This run uses the IHP SG13G2 PDK with a modified .lib file. The gates' delay, capacitance and power values were changed, so the results differ from those of the original IHP SG13G2. The other PDK files (.lef, .gds, wire RC) are unchanged.

[config.mk]
export PLATFORM = ihp-sg13g2
export DESIGN_NAME = key_event_flat
export DESIGN_NICKNAME = d
export VERILOG_FILES = /design/src/rtl/key_event_pkg.sv /design/src/rtl/key_event_if.sv /design/src/rtl/key_event_tick_gen.sv /design/src/rtl/key_event.sv /design/src/flat_wrapper.sv
export SDC_FILE = /design/constraint.sdc
export NUM_CORES = 1
export LEC_CHECK = 0
export ABC_CLOCK_PERIOD_IN_PS = 2000
export BUFFER_PORTS_ARGS = -buffer_cell sg13g2_buf_4
export CORE_MARGIN = 24
export CORE_UTILIZATION = 60
export DETAILED_ROUTE_END_ITERATION = 6
export LIB_FILES = /design/modified/sg13g2_stdcell_typ_1p20V_25C.lib
export PLACE_DENSITY = 0.83
export SYNTH_ARGS = -nofsm -noshare
export SYNTH_HDL_FRONTEND = slang
export SYNTH_HIERARCHICAL = 1
export SYNTH_SLANG_ARGS = --single-unit
[constraint.sdc]
create_clock -name clk -period 2 [get_ports clk]
set_clock_uncertainty 0.15 [all_clocks]
set_input_delay 0.1 -clock clk [delete_from_list [all_inputs] [get_ports clk]]
set_output_delay 0.1 -clock clk [all_outputs]
set_load 0.005 [all_outputs]
[src/rtl/key_event_pkg.sv]
// key_event_pkg: shared definitions for the key event decoder.
//   state_t : one-hot FSM encoding (also exported on the debug state field)
//   TW      : width of the tick counter and of the timing parameters
//   sat_inc : saturating increment used by the tick counter
package key_event_pkg;

  localparam int TW = 16;

  typedef enum logic [4:0] {
    IDLE     = 5'b00001,
    PRESSED  = 5'b00010,
    LHELD    = 5'b00100,
    WAIT2    = 5'b01000,
    PRESSED2 = 5'b10000
  } state_t;

  function automatic logic [TW-1:0] sat_inc(input logic [TW-1:0] v, input logic en);
    return (en && (v != '1)) ? v + TW'(1) : v;
  endfunction

endpackage

[src/rtl/key_event_if.sv]
// key_event_if: bundle between the debounced key source and the event decoder.
//   key_i      : debounced key level (1 = pressed), sampled every clock
//   press_o .. repeat_o : registered one-cycle event pulses
//   held_o     : level, high while the key is considered pressed
//   dbg_state  : current FSM state, for checkers and debug
// Handshake: none. key_i is a plain level sampled on every rising clk edge; each
// event output is a single-cycle pulse that the consumer must sample that cycle
// (there is no ready/backpressure, an unsampled pulse is lost).
// Modports: master = key source / event consumer, slave = the decoder.
interface key_event_if;
  import key_event_pkg::*;

  logic   key_i;
  logic   press_o;
  logic   release_o;
  logic   click_o;
  logic   dclick_o;
  logic   long_o;
  logic   repeat_o;
  logic   held_o;
  state_t dbg_state;

  modport master (
    output key_i,
    input  press_o, release_o, click_o, dclick_o, long_o, repeat_o, held_o, dbg_state
  );

  modport slave (
    input  key_i,
    output press_o, release_o, click_o, dclick_o, long_o, repeat_o, held_o, dbg_state
  );

endinterface

[src/rtl/key_event_tick_gen.sv]
// tick_gen: prescaler producing one tick every TICK_DIV clock cycles.
//   clk  : system clock
//   rst  : asynchronous active-high reset
//   clr  : restart the prescaler from 0 (used on every FSM state change)
//   tick : high during the last cycle of each TICK_DIV-cycle period
module tick_gen
  import key_event_pkg::*;
#(
  parameter logic [TW-1:0] TICK_DIV = 16'd50000
) (
  input  logic clk,
  input  logic rst,
  input  logic clr,
  output logic tick
);

  logic [TW-1:0] presc;

  // tick does not depend on clr: the FSM uses tick to decide whether to change
  // state, and that decision is what drives clr.
  assign tick = (presc == TICK_DIV - TW'(1));

  always_ff @(posedge clk or posedge rst) begin
    if (rst) begin
      presc <= '0;
    end else if (clr || tick) begin
      presc <= '0;
    end else begin
      presc <= presc + TW'(1);
    end
  end

endmodule

[src/rtl/key_event.sv]
// key_event: decodes a debounced key level into registered one-cycle events:
// press, release, click, double-click, long-press and auto-repeat.
//   clk : system clock, rising edge
//   rst : asynchronous active-high reset
//   bus : key_event_if.slave (key_i in; event pulses, held_o, dbg_state out)
// Timing parameters are in ticks of TICK_DIV clock cycles. The prescaler and
// tick counter restart on every state change, so a threshold of N ticks fires
// exactly N*TICK_DIV cycles after the state was entered.
module key_event
  import key_event_pkg::*;
#(
  parameter logic [TW-1:0] TICK_DIV = 16'd50000,
  parameter logic [TW-1:0] LONG_T   = 16'd800,
  parameter logic [TW-1:0] REPEAT_T = 16'd150,
  parameter logic [TW-1:0] DCLICK_T = 16'd250
) (
  input  logic        clk,
  input  logic        rst,
  key_event_if.slave  bus
);

  state_t        state_q, state_d;
  logic          key_d, armed;
  logic          rise, fall;
  logic          tick, clr, rep_fire;
  logic [TW-1:0] tcnt, tnext;
  logic          long_hit, dclick_hit, rep_hit;
  logic          press_d, release_d, click_d, dclick_d, long_d, repeat_d, held_d;

  tick_gen #(.TICK_DIV(TICK_DIV)) u_tick_gen (
    .clk  (clk),
    .rst  (rst),
    .clr  (clr),
    .tick (tick)
  );

  // A press only counts once the key has been seen released after reset, so a
  // key held through reset stays silent until it is let go.
  assign rise = bus.key_i & ~key_d & armed;
  assign fall = ~bus.key_i & key_d;

  // Thresholds are compared against the value the counter is about to take, so
  // the event pulse (one cycle later) lands exactly on the N-tick boundary.
  assign tnext      = sat_inc(tcnt, tick);
  assign long_hit   = tick && (tnext == LONG_T);
  assign dclick_hit = tick && (tnext == DCLICK_T);
  assign rep_hit    = tick && (tnext == REPEAT_T);

  assign clr = (state_d != state_q);

  always_comb begin
    state_d   = state_q;
    press_d   = 1'b0;
    release_d = 1'b0;
    click_d   = 1'b0;
    dclick_d  = 1'b0;
    long_d    = 1'b0;
    repeat_d  = 1'b0;
    rep_fire  = 1'b0;
    // Key edges are tested before timer expiry in every state: an edge wins.
    case (state_q)
      IDLE: begin
        if (rise) begin
          press_d = 1'b1;
          state_d = PRESSED;
        end
      end
      PRESSED: begin
        if (fall) begin
          release_d = 1'b1;
          if (DCLICK_T == '0) begin
            click_d = 1'b1;
            state_d = IDLE;
          end else begin
            state_d = WAIT2;
          end
        end else if (long_hit) begin
          long_d  = 1'b1;
          state_d = LHELD;
        end
      end
      LHELD: begin
        if (fall) begin
          release_d = 1'b1;
          state_d   = IDLE;
        end else if (rep_hit) begin
          // Restart the tick count for the next repeat interval; the
          // prescaler has just wrapped, so the period stays exact.
          repeat_d = 1'b1;
          rep_fire = 1'b1;
        end
      end
      WAIT2: begin
        if (rise) begin
          press_d = 1'b1;
          state_d = PRESSED2;
        end else if (dclick_hit) begin
          click_d = 1'b1;
          state_d = IDLE;
        end
      end
      PRESSED2: begin
        if (fall) begin
          release_d = 1'b1;
          dclick_d  = 1'b1;
          state_d   = IDLE;
        end else if (long_hit) begin
          // The first press was a complete click; report it with the long press.
          click_d = 1'b1;
          long_d  = 1'b1;
          state_d = LHELD;
        end
      end
      default: state_d = IDLE;
    endcase
  end

  assign held_d = (state_d == PRESSED) || (state_d == LHELD) || (state_d == PRESSED2);

  always_ff @(posedge clk or posedge rst) begin
    if (rst) begin
      state_q       <= IDLE;
      key_d         <= 1'b0;
      armed         <= 1'b0;
      tcnt          <= '0;
      bus.press_o   <= 1'b0;
      bus.release_o <= 1'b0;
      bus.click_o   <= 1'b0;
      bus.dclick_o  <= 1'b0;
      bus.long_o    <= 1'b0;
      bus.repeat_o  <= 1'b0;
      bus.held_o    <= 1'b0;
    end else begin
      state_q       <= state_d;
      key_d         <= bus.key_i;
      armed         <= armed | ~bus.key_i;
      tcnt          <= (clr || rep_fire) ? '0 : tnext;
      bus.press_o   <= press_d;
      bus.release_o <= release_d;
      bus.click_o   <= click_d;
      bus.dclick_o  <= dclick_d;
      bus.long_o    <= long_d;
      bus.repeat_o  <= repeat_d;
      bus.held_o    <= held_d;
    end
  end

  assign bus.dbg_state = state_q;

endmodule

[src/flat_wrapper.sv]
// flat-port wrapper written by rule: the top's interface ports become plain ports
module key_event_flat import key_event_pkg::*;
#(
  parameter logic [TW-1:0] TICK_DIV = 16'd50000,
  parameter logic [TW-1:0] LONG_T   = 16'd800,
  parameter logic [TW-1:0] REPEAT_T = 16'd150,
  parameter logic [TW-1:0] DCLICK_T = 16'd250
)
  (clk, rst, bus_key_i, bus_press_o, bus_release_o, bus_click_o, bus_dclick_o, bus_long_o, bus_repeat_o, bus_held_o, bus_dbg_state);
  key_event_if bus_i ();
  input  logic clk;
  input  logic rst;
  input wire logic [$bits(bus_i.key_i)-1:0] bus_key_i;
  output wire logic [$bits(bus_i.press_o)-1:0] bus_press_o;
  output wire logic [$bits(bus_i.release_o)-1:0] bus_release_o;
  output wire logic [$bits(bus_i.click_o)-1:0] bus_click_o;
  output wire logic [$bits(bus_i.dclick_o)-1:0] bus_dclick_o;
  output wire logic [$bits(bus_i.long_o)-1:0] bus_long_o;
  output wire logic [$bits(bus_i.repeat_o)-1:0] bus_repeat_o;
  output wire logic [$bits(bus_i.held_o)-1:0] bus_held_o;
  output wire logic [$bits(bus_i.dbg_state)-1:0] bus_dbg_state;
  assign bus_i.key_i = bus_key_i;
  assign bus_press_o = bus_i.press_o;
  assign bus_release_o = bus_i.release_o;
  assign bus_click_o = bus_i.click_o;
  assign bus_dclick_o = bus_i.dclick_o;
  assign bus_long_o = bus_i.long_o;
  assign bus_repeat_o = bus_i.repeat_o;
  assign bus_held_o = bus_i.held_o;
  assign bus_dbg_state = bus_i.dbg_state;
  key_event #(.TICK_DIV(TICK_DIV), .LONG_T(LONG_T), .REPEAT_T(REPEAT_T), .DCLICK_T(DCLICK_T)) u_core (.clk(clk), .rst(rst), .bus(bus_i));
endmodule
[ihp-sg13g2_excerpts/config.mk]
# From ihp-sg13g2/config.mk (excerpt)
# A value set with ?= is a default, which the design's own settings replace.
export DONT_USE_CELLS += \
sg13g2_lgcp_1 \
sg13g2_sighold \
sg13g2_slgcp_1 \
sg13g2_dfrbp_2
export IO_PLACER_V ?= Metal2
export IO_PLACER_H ?= Metal3
export CORE_MARGIN ?= 17.5
export PLACE_DENSITY ?= 0.65
export MIN_ROUTING_LAYER    ?= Metal2
export MAX_ROUTING_LAYER    ?= Metal5
[ihp-sg13g2_excerpts/tech.lef]
# From ihp-sg13g2/lef/sg13g2_tech.lef (excerpt)
LAYER Metal1
  TYPE ROUTING ;
  DIRECTION HORIZONTAL ;
  PITCH 0.42 ;
  WIDTH 0.16 ;
END Metal1
LAYER Metal2
  TYPE ROUTING ;
  DIRECTION VERTICAL ;
  PITCH 0.48 ;
  WIDTH 0.20 ;
END Metal2
LAYER Metal3
  TYPE ROUTING ;
  DIRECTION HORIZONTAL ;
  PITCH 0.42 ;
  WIDTH 0.20 ;
END Metal3
LAYER Metal4
  TYPE ROUTING ;
  DIRECTION VERTICAL ;
  PITCH 0.48 ;
  WIDTH 0.20 ;
END Metal4
LAYER Metal5
  TYPE ROUTING ;
  DIRECTION HORIZONTAL ;
  PITCH 0.42 ;
  WIDTH 0.20 ;
END Metal5
# From ihp-sg13g2/lef/sg13g2_stdcell.lef (excerpt)
SITE CoreSite
  CLASS CORE ;
  SIZE 0.48 BY 3.78 ;
END CoreSite
[ihp-sg13g2_excerpts/setRC.tcl]
# From ihp-sg13g2/setRC.tcl (excerpt)
# kohm/um and pF/um, for estimates until the routed wires are extracted.
set_layer_rc -layer Metal2 -resistance 2.53519E-03 -capacitance 1.69121E-04
set_layer_rc -layer Metal3 -resistance 1.54329E-03 -capacitance 1.82832E-04
set_layer_rc -layer Metal4 -resistance 6.31424E-04 -capacitance 1.66454E-04
set_layer_rc -layer Metal5 -resistance 6.84051E-04 -capacitance 8.57431E-05
set_wire_rc -signal -resistance 2.07259E-03 -capacitance 1.73072E-04
set_wire_rc -clock -resistance 2.48603E-03 -capacitance 1.44812E-04
[ihp-sg13g2_excerpts/modified/cells.lib]
/* Modified .lib (not the original IHP SG13G2 values) */
/* An excerpt, not the whole library; the values are the modified ones that the flow read. Cells:
   for some kinds of gate, the type with the most instances after synthesis (run 1). It also covers
   part of the worst setup path after synthesis (run 1). Some of that path's arcs have their delay
   table, with only the index points near the path's slews and loads. Of an arc's conditions, only
   those that set its delay on the path are kept. The other tables are samples, cut to their first
   index points. Other cells, attributes and tables are omitted. */
/* /design/modified/sg13g2_stdcell_typ_1p20V_25C.lib (modified) */
library (sg13g2_stdcell_typ_1p20V_25C) {
  delay_model : table_lookup;
  capacitive_load_unit (1,pf);
  leakage_power_unit : "1pW";
  time_unit : "1ns";
  voltage_unit : "1V";
  nom_voltage : 1.2;
  power_lut_template (POWER_7x7ds1) {
    variable_1 : input_transition_time;
    variable_2 : total_output_net_capacitance;
  }
  lu_table_template (TIMING_DELAY_7x7ds1) {
    variable_1 : input_net_transition;
    variable_2 : total_output_net_capacitance;
  }
  power_lut_template (passive_POWER_7x1ds1) {
    variable_1 : input_transition_time;
  }
  cell (sg13g2_a21oi_1) {
    area : 9.072;
    cell_leakage_power : 160.268;
    pin (Y) {
      direction : "output";
      function : "!((A1*A2)+B1)";
    }
    pin (A1) {
      direction : "input";
      capacitance : 0.00301392;
      rise_capacitance : 0.00298592;
      fall_capacitance : 0.00304192;
    }
    pin (A2) {
      direction : "input";
      capacitance : 0.00304949;
      rise_capacitance : 0.00309582;
      fall_capacitance : 0.00300316;
    }
    pin (B1) {
      direction : "input";
      capacitance : 0.00287829;
      rise_capacitance : 0.0029488;
      fall_capacitance : 0.00280779;
    }
  }
  cell (sg13g2_a22oi_1) {
    area : 10.8486;
    pin (Y) {
      direction : "output";
      function : "!((A1*A2)+(B1*B2))";
      timing () {
        related_pin : "B1";
        timing_sense : negative_unate;
        timing_type : combinational;
        when : "(A1 * !A2)";
        cell_fall (TIMING_DELAY_7x7ds1) {
          index_1 ("0.0186, 0.0966");
          index_2 ("0.001, 0.0234");
          values ( \
            "0.0294671, 0.0993923", \
            "0.0488054, 0.127331" \
          );
        }
      }
    }
    pin (A1) {
      direction : "input";
      capacitance : 0.00310361;
      rise_capacitance : 0.00308057;
      fall_capacitance : 0.00312665;
    }
    pin (A2) {
      direction : "input";
      capacitance : 0.00309569;
      rise_capacitance : 0.00314706;
      fall_capacitance : 0.00304433;
    }
    pin (B1) {
      direction : "input";
      capacitance : 0.00303787;
      rise_capacitance : 0.00317505;
      fall_capacitance : 0.0029007;
    }
    pin (B2) {
      direction : "input";
      capacitance : 0.00301539;
      rise_capacitance : 0.00307879;
      fall_capacitance : 0.002952;
    }
  }
  cell (sg13g2_and4_1) {
    area : 14.5152;
    cell_leakage_power : 199.001;
    pin (X) {
      direction : "output";
      function : "(A*B*C*D)";
      timing () {
        related_pin : "A";
        timing_sense : positive_unate;
        timing_type : combinational;
        cell_rise (TIMING_DELAY_7x7ds1) {
          index_1 ("0.0186, 0.0966");
          index_2 ("0.001, 0.0234");
          values ( \
            "0.0659941, 0.114057", \
            "0.0834388, 0.1319" \
          );
        }
      }
    }
    pin (A) {
      direction : "input";
      capacitance : 0.00194321;
      rise_capacitance : 0.00193225;
      fall_capacitance : 0.00195417;
    }
    pin (B) {
      direction : "input";
      capacitance : 0.00204655;
      rise_capacitance : 0.00207481;
      fall_capacitance : 0.00201827;
    }
    pin (C) {
      direction : "input";
      capacitance : 0.00204278;
      rise_capacitance : 0.00207868;
      fall_capacitance : 0.00200688;
    }
    pin (D) {
      direction : "input";
      capacitance : 0.0020493;
      rise_capacitance : 0.00209294;
      fall_capacitance : 0.00200565;
    }
  }
  cell (sg13g2_buf_16) {
    area : 45.36;
    pin (X) {
      direction : "output";
      function : "A";
      timing () {
        related_pin : "A";
        timing_sense : positive_unate;
        timing_type : combinational;
        cell_rise (TIMING_DELAY_7x7ds1) {
          index_1 ("0.0186, 0.0966, 0.174");
          index_2 ("0.001, 0.3744");
          values ( \
            "0.0548502, 0.127343", \
            "0.0917378, 0.1654", \
            "0.115665, 0.191304" \
          );
        }
      }
    }
    pin (A) {
      direction : "input";
      capacitance : 0.0180729;
      rise_capacitance : 0.0183759;
      fall_capacitance : 0.0177698;
    }
  }
  cell (sg13g2_buf_4) {
    area : 14.5152;
    cell_leakage_power : 529.646;
    pin (X) {
      direction : "output";
      function : "A";
    }
    pin (A) {
      direction : "input";
      capacitance : 0.00392428;
      rise_capacitance : 0.00409075;
      fall_capacitance : 0.00375782;
    }
  }
  cell (sg13g2_dfrbpq_1) {
    area : 48.9888;
    cell_leakage_power : 724.933;
    pin (Q) {
      direction : "output";
      function : "IQ";
      timing () {
        related_pin : "CLK";
        timing_sense : non_unate;
        timing_type : rising_edge;
        cell_rise (TIMING_DELAY_7x7ds1) {
          index_1 ("0.0186, 0.0966, 0.174");
          index_2 ("0.001, 0.0234, 0.039");
          values ( \
            "0.0984766, 0.13958, 0.166869", \
            "0.122146, 0.163612, 0.190974", \
            "0.138318, 0.179707, 0.207063" \
          );
        }
      }
    }
    pin (CLK) {
      direction : "input";
      capacitance : 0.00207726;
      rise_capacitance : 0.00222701;
      fall_capacitance : 0.00190255;
      internal_power () {
        rise_power (passive_POWER_7x1ds1) {
          index_1 ("0.0186, 0.0966, 0.174");
          values ( \
            "0.00927931, 0.00895482, 0.008977" \
          );
        }
      }
    }
    pin (D) {
      direction : "input";
      capacitance : 0.00106471;
      rise_capacitance : 0.00105715;
      fall_capacitance : 0.00107229;
    }
    pin (RESET_B) {
      direction : "input";
      capacitance : 0.00381499;
      rise_capacitance : 0.00382244;
      fall_capacitance : 0.00380879;
    }
    ff (IQ,IQN) {
      clear : "RESET_B'";
      clocked_on : "CLK";
      next_state : "D";
    }
  }
  cell (sg13g2_inv_1) {
    area : 5.4432;
    cell_leakage_power : 44.7323;
    pin (Y) {
      direction : "output";
      function : "!(A)";
      timing () {
        related_pin : "A";
        timing_sense : negative_unate;
        timing_type : combinational;
        cell_fall (TIMING_DELAY_7x7ds1) {
          index_1 ("0.0186, 0.0966");
          index_2 ("0.001, 0.0234");
          values ( \
            "0.0113338, 0.0411245", \
            "0.02262, 0.0671745" \
          );
        }
      }
    }
    pin (A) {
      direction : "input";
      capacitance : 0.00200722;
      rise_capacitance : 0.00204344;
      fall_capacitance : 0.001971;
    }
  }
  cell (sg13g2_nand2_1) {
    area : 7.2576;
    cell_leakage_power : 67.4338;
    pin (Y) {
      direction : "output";
      function : "!(A*B)";
    }
    pin (A) {
      direction : "input";
      capacitance : 0.00294365;
      rise_capacitance : 0.00298619;
      fall_capacitance : 0.0029011;
    }
    pin (B) {
      direction : "input";
      capacitance : 0.00303768;
      rise_capacitance : 0.00315795;
      fall_capacitance : 0.0029174;
    }
  }
  cell (sg13g2_nand4_1) {
    area : 10.8864;
    pin (Y) {
      direction : "output";
      function : "!(A*B*C*D)";
      timing () {
        related_pin : "B";
        timing_sense : negative_unate;
        timing_type : combinational;
        cell_fall (TIMING_DELAY_7x7ds1) {
          index_1 ("0.0186, 0.0966, 0.174");
          index_2 ("0.001, 0.0234, 0.039");
          values ( \
            "0.0541296, 0.18939, 0.282364", \
            "0.0737994, 0.213731, 0.307161", \
            "0.0878074, 0.236812, 0.330929" \
          );
        }
      }
    }
    pin (A) {
      direction : "input";
      capacitance : 0.00292845;
      rise_capacitance : 0.00296052;
      fall_capacitance : 0.00289637;
    }
    pin (B) {
      direction : "input";
      capacitance : 0.00307055;
      rise_capacitance : 0.00316912;
      fall_capacitance : 0.00297196;
    }
    pin (C) {
      direction : "input";
      capacitance : 0.00308965;
      rise_capacitance : 0.00320119;
      fall_capacitance : 0.00297811;
    }
    pin (D) {
      direction : "input";
      capacitance : 0.00305933;
      rise_capacitance : 0.0031837;
      fall_capacitance : 0.00293497;
    }
  }
  cell (sg13g2_nor2_1) {
    area : 7.2576;
    cell_leakage_power : 83.7527;
    pin (Y) {
      direction : "output";
      function : "!(A+B)";
      internal_power () {
        related_pin : "B";
        rise_power (POWER_7x7ds1) {
          index_1 ("0.0186, 0.0966, 0.174");
          index_2 ("0.001, 0.0234, 0.039");
          values ( \
            "0.00229732, 0.00272701, 0.00272959", \
            "0.00221153, 0.00246651, 0.00250304", \
            "0.00237001, 0.00244376, 0.00246334" \
          );
        }
      }
    }
    pin (A) {
      direction : "input";
      capacitance : 0.0022197;
      rise_capacitance : 0.00219889;
      fall_capacitance : 0.0022405;
    }
    pin (B) {
      direction : "input";
      capacitance : 0.00213091;
      rise_capacitance : 0.00218472;
      fall_capacitance : 0.0020771;
    }
  }
  cell (sg13g2_nor4_1) {
    area : 10.8864;
    pin (Y) {
      direction : "output";
      function : "!(A+B+C+D)";
      timing () {
        related_pin : "A";
        timing_sense : negative_unate;
        timing_type : combinational;
        cell_rise (TIMING_DELAY_7x7ds1) {
          index_1 ("0.0186, 0.0966, 0.174");
          index_2 ("0.001, 0.0234");
          values ( \
            "0.0973308, 0.321386", \
            "0.118575, 0.343285", \
            "0.13273, 0.359505" \
          );
        }
      }
    }
    pin (A) {
      direction : "input";
      capacitance : 0.00218033;
      rise_capacitance : 0.00215525;
      fall_capacitance : 0.0022054;
    }
    pin (B) {
      direction : "input";
      capacitance : 0.00219219;
      rise_capacitance : 0.00218553;
      fall_capacitance : 0.00219885;
    }
    pin (C) {
      direction : "input";
      capacitance : 0.0021698;
      rise_capacitance : 0.0021799;
      fall_capacitance : 0.00215969;
    }
    pin (D) {
      direction : "input";
      capacitance : 0.00206779;
      rise_capacitance : 0.00213486;
      fall_capacitance : 0.00200073;
    }
  }
  cell (sg13g2_o21ai_1) {
    area : 9.072;
    cell_leakage_power : 151.968;
    pin (Y) {
      direction : "output";
      function : "!((A1+A2)*B1)";
      timing () {
        related_pin : "B1";
        timing_sense : negative_unate;
        timing_type : combinational;
        when : "(!A1 * A2)";
        cell_rise (TIMING_DELAY_7x7ds1) {
          index_1 ("0.0186, 0.0966");
          index_2 ("0.001, 0.0234");
          values ( \
            "0.0193964, 0.0768586", \
            "0.0369941, 0.108969" \
          );
        }
      }
    }
    pin (A1) {
      direction : "input";
      capacitance : 0.00249495;
      rise_capacitance : 0.00256349;
      fall_capacitance : 0.0024264;
    }
    pin (A2) {
      direction : "input";
      capacitance : 0.00247204;
      rise_capacitance : 0.00261038;
      fall_capacitance : 0.00233371;
    }
    pin (B1) {
      direction : "input";
      capacitance : 0.00237513;
      rise_capacitance : 0.00244172;
      fall_capacitance : 0.00230853;
    }
  }
  cell (sg13g2_or2_1) {
    area : 9.072;
    cell_leakage_power : 167.747;
    pin (X) {
      direction : "output";
      function : "(A+B)";
      timing () {
        related_pin : "A";
        timing_sense : positive_unate;
        timing_type : combinational;
        cell_rise (TIMING_DELAY_7x7ds1) {
          index_1 ("0.0186, 0.0966, 0.174");
          index_2 ("0.001, 0.0234");
          values ( \
            "0.0546757, 0.118671", \
            "0.0907245, 0.155227", \
            "0.113972, 0.179318" \
          );
        }
      }
    }
    pin (A) {
      direction : "input";
      capacitance : 0.00246875;
      rise_capacitance : 0.0024593;
      fall_capacitance : 0.00247819;
    }
    pin (B) {
      direction : "input";
      capacitance : 0.00229712;
      rise_capacitance : 0.00234896;
      fall_capacitance : 0.00224527;
    }
  }
  cell (sg13g2_xnor2_1) {
    area : 14.5152;
    cell_leakage_power : 276.569;
    pin (Y) {
      direction : "output";
      function : "!(A^B)";
      timing () {
        related_pin : "A";
        timing_sense : non_unate;
        timing_type : combinational;
        cell_rise (TIMING_DELAY_7x7ds1) {
          index_1 ("0.0186, 0.0966");
          index_2 ("0.001, 0.0234");
          values ( \
            "0.0407971, 0.139811", \
            "0.0614534, 0.163937" \
          );
        }
      }
      internal_power () {
        related_pin : "B";
        rise_power (POWER_7x7ds1) {
          index_1 ("0.0186, 0.0966");
          index_2 ("0.001, 0.0234, 0.039");
          values ( \
            "0.00620463, 0.00617885, 0.00603808", \
            "0.00594163, 0.00606459, 0.00603471" \
          );
        }
      }
    }
    pin (A) {
      direction : "input";
      capacitance : 0.00556557;
      rise_capacitance : 0.00559843;
      fall_capacitance : 0.00553271;
    }
    pin (B) {
      direction : "input";
      capacitance : 0.00503743;
      rise_capacitance : 0.00505851;
      fall_capacitance : 0.00501634;
    }
  }
}
# results with the modified .lib
Cells and area after synthesis (run 1), for the excerpt's cell types

Cells by type:

| cell type        | count | total area (um2) |
|---|---|---|
| dfrbpq_1         | 46    | 2,253.5 |
| nor2_1           | 31    | 225.0 |
| nand2_1          | 22    | 159.7 |
| o21ai_1          | 19    | 172.4 |
| xnor2_1          | 17    | 246.8 |
| inv_1            | 16    | 87.1 |
| a21oi_1          | 14    | 127.0 |
| nor4_1           | 12    | 130.6 |
| and4_1           | 7     | 101.6 |
| nand4_1          | 7     | 76.2 |
| or2_1            | 4     | 36.3 |
| buf_4            | 2     | 29.0 |
| buf_16           | 1     | 45.4 |
| a22oi_1          | 1     | 10.8 |
| other types (18) | 96    | 1,045.1 |
| total            | 295   | 4,746.4 |

Worst setup path after synthesis (run 1), arc by arc

Ideal clock, no wire load.

Kind: register to register
Launch clock arrival: 0.0000 ns

Arc by arc:

| cell type | pins   | edge in and out | input slew (ns) | fanout | output load (pF) | cell delay (ns) |
|---|---|---|---|---|---|---|
| dfrbpq_1  | CLK->Q | rise->rise      | 0.0000          | 6      | 0.0188           | 0.1255 |
| nand4_1   | B->Y   | rise->fall      | 0.0539          | 2      | 0.0049           | 0.0867 |
| buf_1     | A->X   | fall->fall      | 0.0720          | 10     | 0.0222           | 0.1257 |
| nor4_1    | A->Y   | fall->rise      | 0.0751          | 7      | 0.0194           | 0.2975 |
| nand3_1   | C->Y   | rise->fall      | 0.3183          | 4      | 0.0126           | 0.1596 |
| nor2_2    | A->Y   | fall->rise      | 0.1148          | 6      | 0.0172           | 0.1019 |
| a22oi_1   | B1->Y  | rise->fall      | 0.0823          | 2      | 0.0044           | 0.0570 |
| nor4_1    | A->Y   | fall->rise      | 0.0430          | 1      | 0.0023           | 0.1170 |
| nand3b_1  | A_N->Y | rise->rise      | 0.0875          | 1      | 0.0041           | 0.0710 |
| buf_4     | A->X   | rise->rise      | 0.0329          | 8      | 0.0356           | 0.1047 |
| buf_16    | A->X   | rise->rise      | 0.0513          | 14     | 0.0519           | 0.0803 |
| inv_1     | A->Y   | rise->fall      | 0.0276          | 1      | 0.0023           | 0.0145 |
| o21ai_1   | B1->Y  | fall->rise      | 0.0090          | 3      | 0.0072           | 0.0327 |
| buf_2     | A->X   | rise->rise      | 0.0814          | 10     | 0.0227           | 0.1175 |
| nor2_1    | A->Y   | rise->fall      | 0.0578          | 1      | 0.0011           | 0.0324 |

Arrival: 1.5238 ns
Required time: 1.7761 ns
Setup slack: 0.2523 ns

# results with the modified .lib
==> out/metrics.csv, run 1 <==
stage,metric,value,unit
logic_synthesis,synthFlopType,dfrbpq_1,
logic_synthesis,synth_area_leaders,"dfrbpq_1 (47%), xnor2_1 (5.2%), nor2_1 (4.7%)",
timing,setup_viol,0,
detailed_routing,routed_wl,7460,microns
power,vdd_drop_max,2960,uV
logic_synthesis,yosys.area.top_type,dfrbpq_1,
clocking,clockBufferDepth,2,
global_route,grt_antenna_before_repair,0,
detailed_routing,drtIter0Drc,128,
finish,drive_above_1_share,11.4,%
power,p_leak,154,nW
timing,fin_crit_sh,87.7,%
worst_setup_path,worstPathRequired,1990,ps
finish,fillers,349,
worst_setup_path,slowest_stage,nand3b_1,
finish,fin_util,70.0,%
clocking,path_clk_slew,40,ps
clocking,numCtsBuffers,9,
place,placed_area,4980,sq um
detailed_routing,postRouteAntennaNets,0,
global_route,grt_pass1_wl,12400,microns
die,boundaryPins,15,
clocking,insertion_delay,220,ps
power,swShare,16.9,%
finish,finalNetCount,337,
power,comb_power_share,8.3,%
logic_synthesis,synth_top_cell_area_share,47.5,%
logic_synthesis,synth-seq-cells,46,
die,num_tap_cells,0,
detailed_routing,vias,2171,
die,placementRows,22,
die,fp.dieArea,18800,sq um
logic_synthesis,synthesis.nets,298,
place,post-place-ws,235,ps
worst_setup_path,crit_chain,nor4_1 -> nand4_1 -> nor4_2 -> nand3_1 -> nor3_1 -> a21oi_1 -> nand4_1 -> nand3b_1 -> inv_1 -> o21ai_1 -> buf_1 -> nor2_1,
worst_hold_path,hp-class,flop to flop,
worst_setup_path,path_max_fanout,7,
detailed_routing,routedWlPerCell,22.3,microns
timing,setup-tns-final,0,ps
global_route,grtUsageTotal,5.50,%
clocking,cts_sinks,46,
global_route,grt_pass1_vias,2153,
power,p_per_area,302,nW/um^2
worst_setup_path,slowest_delay,180,ps
timing,drv_slew,0,
power,clkPwrFrac,21.1,%
die,die_y,137,microns
timing,whs,31.1,ps
power,seqPwrFrac,70.6,%
die,coreArea,7380,sq um
global_route,grt_start_max_net_pins,9,
timing,rsz0062_at_grt,false,
place,portBuffers,14,
timing,hold_violations,0,
timing,tightest_slew,352,ps
clocking,ctsRootBufferMaster,buf_4,
logic_synthesis,netlist_area,4750,sq um
power,switchingPower,263,uW
detailed_routing,vias_per_cell,6.50,
logic_synthesis,yosys_warnings,5,
detailed_routing,first_pass_iters,4,
run_status,status,"complete, no violations",
detailed_routing,drc,0,
worst_setup_path,path_common_cell,nand4_1,
finish,final_area,5170,sq um
finish,area_growth,8.83,%
die,die_width,137,microns
place,gp_congestion,0.466,
worst_setup_path,worstSetupEndpointType,flop,
place,dp.cells,321,
clocking,cts_tree,done,
timing,period_needed,1750,ps
logic_synthesis,synth_most_common_cell,dfrbpq_1,
finish,diodes,0,
job,maxCapViolCount,0,
die,start_util,64.3,%
timing,drv_fanout,0,
timing,slew-limit-headroom,86.0,%
clocking,h-tree-depth,3,
worst_setup_path,critPathArrivalTime,1750,ps
worst_setup_path,path_class,flop to flop,
logic_synthesis,seq_area_frac_synth,47.5,%
power,total_power,1.56,mW
logic_synthesis,synth_cells,295,
global_route,overflow,0,
finish,final_cells,334,
worst_setup_path,worst_setup_path_start_kind,flop,
place,dp_hpwl,5760,microns
logic_synthesis,synthTopCellsByCount,"dfrbpq_1 (46), nor2_1 (31), nand2_1 (22)",
timing,fin_ws,246,ps
timing,fmax,570,MHz
logic_synthesis,syn_avg_cell_area,16.1,sq um
power,power.internal,1.30,mW
logic_synthesis,ys_types,32,
[layout by cell type, fill, tap and decap left out, drive strengths merged]
cell         instances
nand2               22
inv                 18
and4                 7
nor4                15
and2                 7
nand4                7
nand3               17
or4                  1
or2                  4
nor2b                5
xnor2               17
or3                  2
nor2                38
dlygate4sd3          2
a22oi                1
dfrbpq              46
nand2b              12
o21ai               19
nand3b               6
xor2                 6
a21o                 1
a21oi               16
a221oi               3
and3                 6
nor3                14
buf                 42
[cells by family after synthesis]
group / synth area share, %
AND/OR/NAND/NOR: 33.1
flip-flops: 47.5
AO/OA/AOI/OAI: 8.33
XOR/XNOR: 7.03
buffers and inverters: 4.09
[final cells by class]
class | count | area, sq um | share of cell area [%]
inverters | 16 | 87.1 | 1.69
repair buffers | 35 | 374 | 7.24
clock buffers | 9 | 131 | 2.53
clock inverters | 2 | 10.9 | 0.211
multi-input cells | 226 | 2310 | 44.7
flip-flops and latches | 46 | 2250 | 43.6
[power groups by stage]
stage          sequential (mW)  clock [mW]  combinational [mW]
2_1_floorplan             1.11           0               0.103
3_3_place_gp              1.11           0               0.123
3_5_place_dp              1.11           0               0.128
4_1_cts                   1.10       0.342               0.131
5_1_grt                   1.10       0.376               0.147
6_report                  1.10       0.330               0.130
[repair_timing]
item	CTS	global route
endpoints found under the setup margin	0	1
resized for setup	0	1
setup buffers	0	0
endpoints found under the hold margin	15	0
hold buffers	2	0
[sequential cells by signal, summed over array words and instances (netlist names)]
| signal | count |
|---|---|
| u_core/tcnt | 16 |
| u_core/key_d | 1 |
| u_core/armed | 1 |
| u_core/bus.dclick_o | 1 |
| u_core/bus.release_o | 1 |
| u_core/bus.long_o | 1 |
| u_core/bus.press_o | 1 |
| u_core/bus.dbg_state | 5 |
| u_core/u_tick_gen/presc | 16 |
| u_core/bus.click_o | 1 |
| u_core/bus.held_o | 1 |
| u_core/bus.repeat_o | 1 |
[routing by layer]
| metal | up-vias | track usage [%] | wire (microns) |
|---|---|---|---|
| Metal5 | - | 0 | 0 |
| Metal4 | 0 | 0.0236 | 160 |
| Metal3 | 41 | 9.03 | 3460 |
| Metal2 | 984 | 13.4 | 3840 |
| Metal1 | 1146 | - | - |
[worst max-delay path: cells and delay by family, from the launching register on]
| family | cells | cell delay, ps |
|---|---|---|
| AND/OR/NAND/NOR | 8 | 1010 |
| AO/OA/AOI/OAI | 2 | 190 |
| buffers and inverters | 2 | 190 |
| flip-flops | 1 | 140 |
[worst paths after layout]
check                                                 from                    endpoint  slack [ps]  depth (start not counted)
worst min-delay path                          u_core/armed                u_core/armed          30                          1
worst max register to register  u_core/u_tick_gen/presc[5]  u_core/u_tick_gen/presc[8]         250                         12
worst max-delay path            u_core/u_tick_gen/presc[5]  u_core/u_tick_gen/presc[8]         250                         12
min in group asynchronous                              rst  u_core/u_tick_gen/presc[2]         280                          3
max in group asynchronous                              rst           u_core/bus.long_o        1000                          5
worst min register to register                u_core/armed                u_core/armed          30                          1
Note: power is estimated with default switching activity, not from simulation.
==> inputs of run 2 (changes only) <==
--- a/config.mk
+++ b/config.mk
@@ -5,7 +5,7 @@
 export SDC_FILE = /design/constraint.sdc
 export NUM_CORES = 1
 export LEC_CHECK = 0
-export ABC_CLOCK_PERIOD_IN_PS = 2000
+export ABC_CLOCK_PERIOD_IN_PS = 1900
 export BUFFER_PORTS_ARGS = -buffer_cell sg13g2_buf_4
 export CORE_MARGIN = 24
 export CORE_UTILIZATION = 60
==> constraint.sdc (replaced) <==
create_clock -name clk -period 1.9 [get_ports clk]
set_clock_uncertainty 0.15 [all_clocks]
set_input_delay 0.095 -clock clk [delete_from_list [all_inputs] [get_ports clk]]
set_output_delay 0.095 -clock clk [all_outputs]
set_load 0.005 [all_outputs]
# results with the modified .lib
==> run 2 against run 1 <==
- total power is 5.6% higher
- sequential share of layout area down 0.24 points
- sequential cell count is the same
- routed wire length is 1.5% higher
- critical path depth is the same
- fmax rose by 4.8%
- setup slack worse by 19 ps
- first-iteration DRC count grew 23%
- cell count is 0.90% higher
- final area grew 0.56%
- critical path type unchanged
- largest power group unchanged
==> out/metrics.csv, run 2 (synthesis results as in run 1) <==
stage,metric,value,unit,change
run_status,status,"complete, no violations",,
place,gp_congestion,0.461,,-1.1%
worst_setup_path,r2r-start,u_core/u_tick_gen/presc[7],,
worst_setup_path,critPathArrivalTime,1670,ps,-80 ps
clocking,cts_tree,done,,
timing,setup_viol,0,,unchanged
detailed_routing,drc,0,,unchanged
timing,drv_fanout,0,,unchanged
detailed_routing,maxUsedRoutingLayer,Metal5,,
timing,tightest_slew,332,ps,-20.1 ps
timing,slew-limit-headroom,86.8,%,+0.80 points
finish,seq_area,2250,sq um,unchanged
finish,multi_input_area,2310,sq um,unchanged
global_route,grt_start_max_net_pins,9,,unchanged
detailed_routing,first_pass_iters,4,,unchanged
timing,drv_slew,0,,unchanged
die,num_tap_cells,0,,unchanged
finish,area_growth,9.44,%,
finish,diodes,0,,unchanged
clocking,numCtsBuffers,9,,unchanged
job,maxCapViolCount,0,,unchanged
worst_hold_path,worst_hold_startpoint,u_core/armed,,
worst_setup_path,worst_setup_path_start_kind,flop,,
die,die_width,137,microns,unchanged
timing,hold_violations,0,,unchanged
clocking,cts_sinks,46,,unchanged
worst_setup_path,r2r_slack,230,ps,-20 ps
finish,fin_util,70.3,%,+0.39 points
timing,fin_ws,227,ps,-18.9 ps
detailed_routing,vias_per_cell,6.62,,+1.8%
detailed_routing,postRouteAntennaNets,0,,unchanged
detailed_routing,routed_wl,7570,microns,+1.5%
global_route,grt_antenna_before_repair,0,,unchanged
die,boundaryPins,15,,unchanged
global_route,overflow,0,,unchanged
worst_setup_path,reg2reg_depth,12,,unchanged
clocking,insertion_delay,220,ps,about the same
place,dp_hpwl,5790,microns,+0.53%
detailed_routing,metal4_length,324,microns,+100%
worst_hold_path,hold_depth,1,,unchanged
global_route,grt_pass1_wl,12600,microns,+1.7%
global_route,grtUsageTotal,5.65,%,+0.15 points
die,coreArea,7380,sq um,unchanged
detailed_routing,routedWlPerCell,22.5,microns,+0.64%
clocking,clockBufferDepth,2,,unchanged
finish,layout_commonest_cell,dfrbpq_1,,
detailed_routing,drtIter0Drc,157,,+23%
timing,whs,39.6,ps,+8.50 ps
finish,most-common-layout-cells,"dfrbpq_1 (46), nor2_1 (31), buf_4 (23)",,
worst_setup_path,worstPathRequired,1900,ps,-90 ps
die,die_y,137,microns,unchanged
finish,drive_above_1_share,12.5,%,+1.1 points
power,p_per_area,317,nW/um^2,+5.0%
global_route,grt_pass1_vias,2203,,+2.3%
timing,fmax,598,MHz,+4.8%
finish,finalNetCount,340,,+0.89%
clocking,path_clk_slew,40,ps,about the same
power,p_leak,152,nW,-1.0%
detailed_routing,wl_metal2,3800,microns,-1.0%
detailed_routing,vias,2231,,+2.8%
clocking,ctsRootBufferMaster,buf_4,,
place,post-place-ws,160,ps,-74.9 ps
detailed_routing,route.metal3.wl,3420,microns,-1.0%
timing,period_needed,1670,ps,-81.1 ps
die,fp.dieArea,18800,sq um,unchanged
die,placementRows,22,,unchanged
timing,rsz0062_at_grt,false,,
worst_setup_path,path_class,flop to flop,,
power,vdd_drop_max,2900,uV,-2.1%
timing,fin_crit_sh,88.1,%,+0.35 points
timing,setup-tns-final,0,ps,unchanged
finish,fillers,357,,+2.3%
worst_setup_path,startpoint,u_core/u_tick_gen/presc[7],,
die,start_util,64.3,%,unchanged
worst_hold_path,hp-class,flop to flop,,
worst_setup_path,worstSetupEndpointType,flop,,
worst_setup_path,path_max_fanout,8,,+1
clocking,h-tree-depth,3,,unchanged
place,portBuffers,14,,unchanged
## run 2: layout make-up
| class | instances | share of cell area, % |
|---|---|---|
| Clock inverter | 2 | 0.210 |
| Clock buffer | 9 | 2.51 |
| Multi-Input combinational cell | 226 | 44.5 |
| Sequential cell | 46 | 43.4 |
| Timing Repair Buffer | 38 | 7.75 |
| Inverter | 16 | 1.68 |
## run 2: repair_timing
action,in CTS,in global routing
endpoints found under the setup margin,0,14
setup buffers,0,3
endpoints found under the hold margin,17,0
hold buffers,2,0
gates resized for setup,0,1
## run 2: worst max-delay path: stages, from the launching register on
cell and delay (ps):
dfrbpq_1 140, nor4_1 140, nand4_1 150, nor4_2 130, nand3_1 120, buf_1 110, nor2_2 60, a22oi_1 60
nor4_1 140, nand3b_1 80, buf_2 120, buf_2 150, nor3_1 50
## run 2: path summary, 6_finish.rpt
| path | endpoint |
|---|---|
| hold / removal | u_core/armed |
| hold reg to reg | u_core/armed |
| max in group asynchronous | u_core/tcnt[7] |
| setup reg to reg | u_core/tcnt[8] |
| min in group asynchronous | u_core/u_tick_gen/presc[0] |
| setup / recovery | u_core/tcnt[8] |
## run 2: per-stage QoR
step	cell area [sq um]	instances	power, mW
6_report	5190	337	1.65
5_1_grt	5190	337	1.72
4_1_cts	5160	334	1.67
3_5_place_dp	4990	321	1.31
3_3_place_gp	4990	321	1.31
2_1_floorplan	4750	295	1.28
## run 2: routing by layer
metal,GRT usage [%],vias up
Metal4,0,2
Metal1,-,1150
Metal2,13.9,1005
Metal3,9.23,74
Metal5,0,-
## run 2: power breakdown
group          internal (mW)  switching, mW
registers               1.14         0.0277
logic                 0.0595         0.0811
clock network          0.174          0.170
total                   1.37          0.279
==> inputs of run 3 (changes only) <==
--- a/config.mk
+++ b/config.mk
@@ -12,6 +12,7 @@
 export DETAILED_ROUTE_END_ITERATION = 6
 export LIB_FILES = /design/modified/sg13g2_stdcell_typ_1p20V_25C.lib
 export PLACE_DENSITY = 0.83
+export RECOVER_POWER = 50
 export SYNTH_ARGS = -nofsm -noshare
 export SYNTH_HDL_FRONTEND = slang
 export SYNTH_HIERARCHICAL = 1
# results with the modified .lib
==> run 3 against run 2 <==
- total power fell by 0.29%
- first-iteration DRC count fell by 6.4%
- utilization fell by 0.15 points
- routed wire length fell by 0.17%
==> out/metrics.csv, run 3 (synthesis results as in run 1) <==
stage,metric,value,unit,change
run_status,status,"complete, no violations",,
worst_setup_path,slowest_stage,nand4_1,,
die,die_width,137,microns,unchanged
clocking,numCtsBuffers,9,,unchanged
finish,diodes,0,,unchanged
die,boundaryPins,15,,unchanged
finish,finalNetCount,340,,unchanged
clocking,cts_tree,done,,
die,num_tap_cells,0,,unchanged
worst_setup_path,critPathArrivalTime,1680,ps,about the same
power,vdd_drop_max,2890,uV,-0.25%
timing,period_needed,1680,ps,+6.21 ps
place,portBuffers,14,,unchanged
power,p_leak,148,nW,-2.4%
worst_setup_path,worstSetupEndpointType,flop,,
timing,setup_viol,0,,unchanged
die,start_util,64.3,%,unchanged
global_route,grt_antenna_before_repair,0,,unchanged
finish,multi_input_area,2310,sq um,-0.16%
global_route,grt_pass1_vias,2203,,unchanged
worst_setup_path,path_max_fanout,8,,unchanged
worst_setup_path,worst_setup_path_start_kind,flop,,
clocking,insertion_delay,220,ps,about the same
clocking,ctsRootBufferMaster,buf_4,,
place,gp_congestion,0.461,,unchanged
timing,drv_fanout,0,,unchanged
timing,drv_slew,0,,unchanged
finish,seq_area,2250,sq um,unchanged
detailed_routing,routedWlPerCell,22.4,microns,-0.17%
power,p_per_area,317,nW/um^2,about the same
finish,fillers,359,,+0.56%
timing,hold_violations,0,,unchanged
detailed_routing,vias,2224,,-0.31%
place,dp_hpwl,5790,microns,unchanged
worst_setup_path,worstPathRequired,1900,ps,about the same
finish,area_growth,9.21,%,
timing,whs,38.2,ps,-1.35 ps
job,maxCapViolCount,0,,unchanged
timing,rsz0062_at_grt,false,,
detailed_routing,routed_wl,7560,microns,-0.17%
finish,final_cells,337,,unchanged
die,fp.dieArea,18800,sq um,unchanged
timing,setup-tns-final,0,ps,unchanged
timing,slew-limit-headroom,86.6,%,-0.18 points
global_route,grt_start_max_net_pins,9,,unchanged
clocking,clockBufferDepth,2,,unchanged
worst_setup_path,path_class,flop to flop,,
die,die_y,137,microns,unchanged
detailed_routing,first_pass_iters,4,,unchanged
power,total_power,1.64,mW,-0.29%
finish,layout_commonest_cell,dfrbpq_1,,
detailed_routing,drc,0,,unchanged
die,coreArea,7380,sq um,unchanged
die,placementRows,22,,unchanged
finish,most-common-layout-cells,"dfrbpq_1 (46), nor2_1 (31), nand2_1 (22)",,
place,placed_area,4990,sq um,unchanged
timing,fin_crit_sh,88.4,%,+0.33 points
worst_setup_path,crit_chain,nor4_1 -> nand4_1 -> nor4_2 -> nand3_1 -> buf_1 -> nor2_2 -> a22oi_1 -> nor4_1 -> nand3b_1 -> buf_2 -> buf_2 -> nor3_1,,
detailed_routing,postRouteAntennaNets,0,,unchanged
global_route,grtUsageTotal,5.65,%,unchanged
global_route,overflow,0,,unchanged
worst_hold_path,hold_depth,1,,unchanged
worst_hold_path,hp-class,flop to flop,,
detailed_routing,drtIter0Drc,147,,-6.4%
finish,drive_above_1_share,8.01,%,-4.5 points
clocking,h-tree-depth,3,,unchanged
clocking,path_clk_slew,40,ps,about the same
finish,final_area,5180,sq um,-0.21%
detailed_routing,vias_per_cell,6.60,,-0.31%
timing,tightest_slew,336,ps,+4.47 ps
clocking,cts_sinks,46,,unchanged
place,dp.cells,321,,unchanged
worst_setup_path,r2r_slack,220,ps,about the same
global_route,grt_pass1_wl,12600,microns,unchanged
timing,fmax,595,MHz,-0.37%
worst_setup_path,reg2reg_depth,12,,unchanged
worst_setup_path,slowest_delay,150,ps,about the same
[run 3: cell count changes in the layout (fill, tap and decap cells not counted), sizes merged]
cell | before | now
buf | 45 | 32
dlygate4sd2 | 0 | 13
[run 3: area by class of cell]
cell class,count,area share (%)
sequential,46,43.5
clock inverter,2,0.210
multi-input combinational,226,44.5
clock buffer,9,2.52
inverter,16,1.68
timing repair buffer,38,7.63
[run 3: worst paths after layout]
kind                                             from                    endpoint
min reg2reg                              u_core/armed                u_core/armed
max in group asynchronous                         rst              u_core/tcnt[7]
min                                      u_core/armed                u_core/armed
max reg2reg                u_core/u_tick_gen/presc[7]              u_core/tcnt[8]
max                        u_core/u_tick_gen/presc[7]              u_core/tcnt[8]
min in group asynchronous                         rst  u_core/u_tick_gen/presc[0]
[run 3: timing repair]
| item | in CTS | in global routing |
|---|---|---|
| hold buffers | 2 | 0 |
| setup buffers | 0 | 3 |
| resized for setup | 0 | 1 |
| endpoints found under the hold margin | 17 | 0 |
| setup endpoints to repair | 0 | 14 |
[run 3: report_power, final]
group	switching, mW	internal [mW]	total (mW)
logic	0.0805	0.0567	0.137
registers	0.0272	1.14	1.16
clock network	0.169	0.174	0.344
total	0.277	1.37	1.64
[run 3: critical path: cells and delay by family (launching register included)]
| family | cells | cell delay (ps) |
|---|---|---|
| simple gates | 8 | 870 |
| buf+inv | 3 | 380 |
| flops | 1 | 140 |
| compound gates | 1 | 60 |
[run 3: per-layer routing]
metal | GRT usage [%] | up-vias | wire length [microns]
Metal1 | - | 1154 | -
Metal2 | 13.9 | 999 | 3810
Metal3 | 9.23 | 67 | 3420
Metal4 | 0 | 4 | 313
Metal5 | 0 | - | 20
[run 3: stage by stage]
stage	worst slack, ps	util [%]
floorplan	152	-
finish	221	70.2
detailed placement	160	67.5
global route	64.3	70.2
global placement	293	67.5
CTS	144	69.9
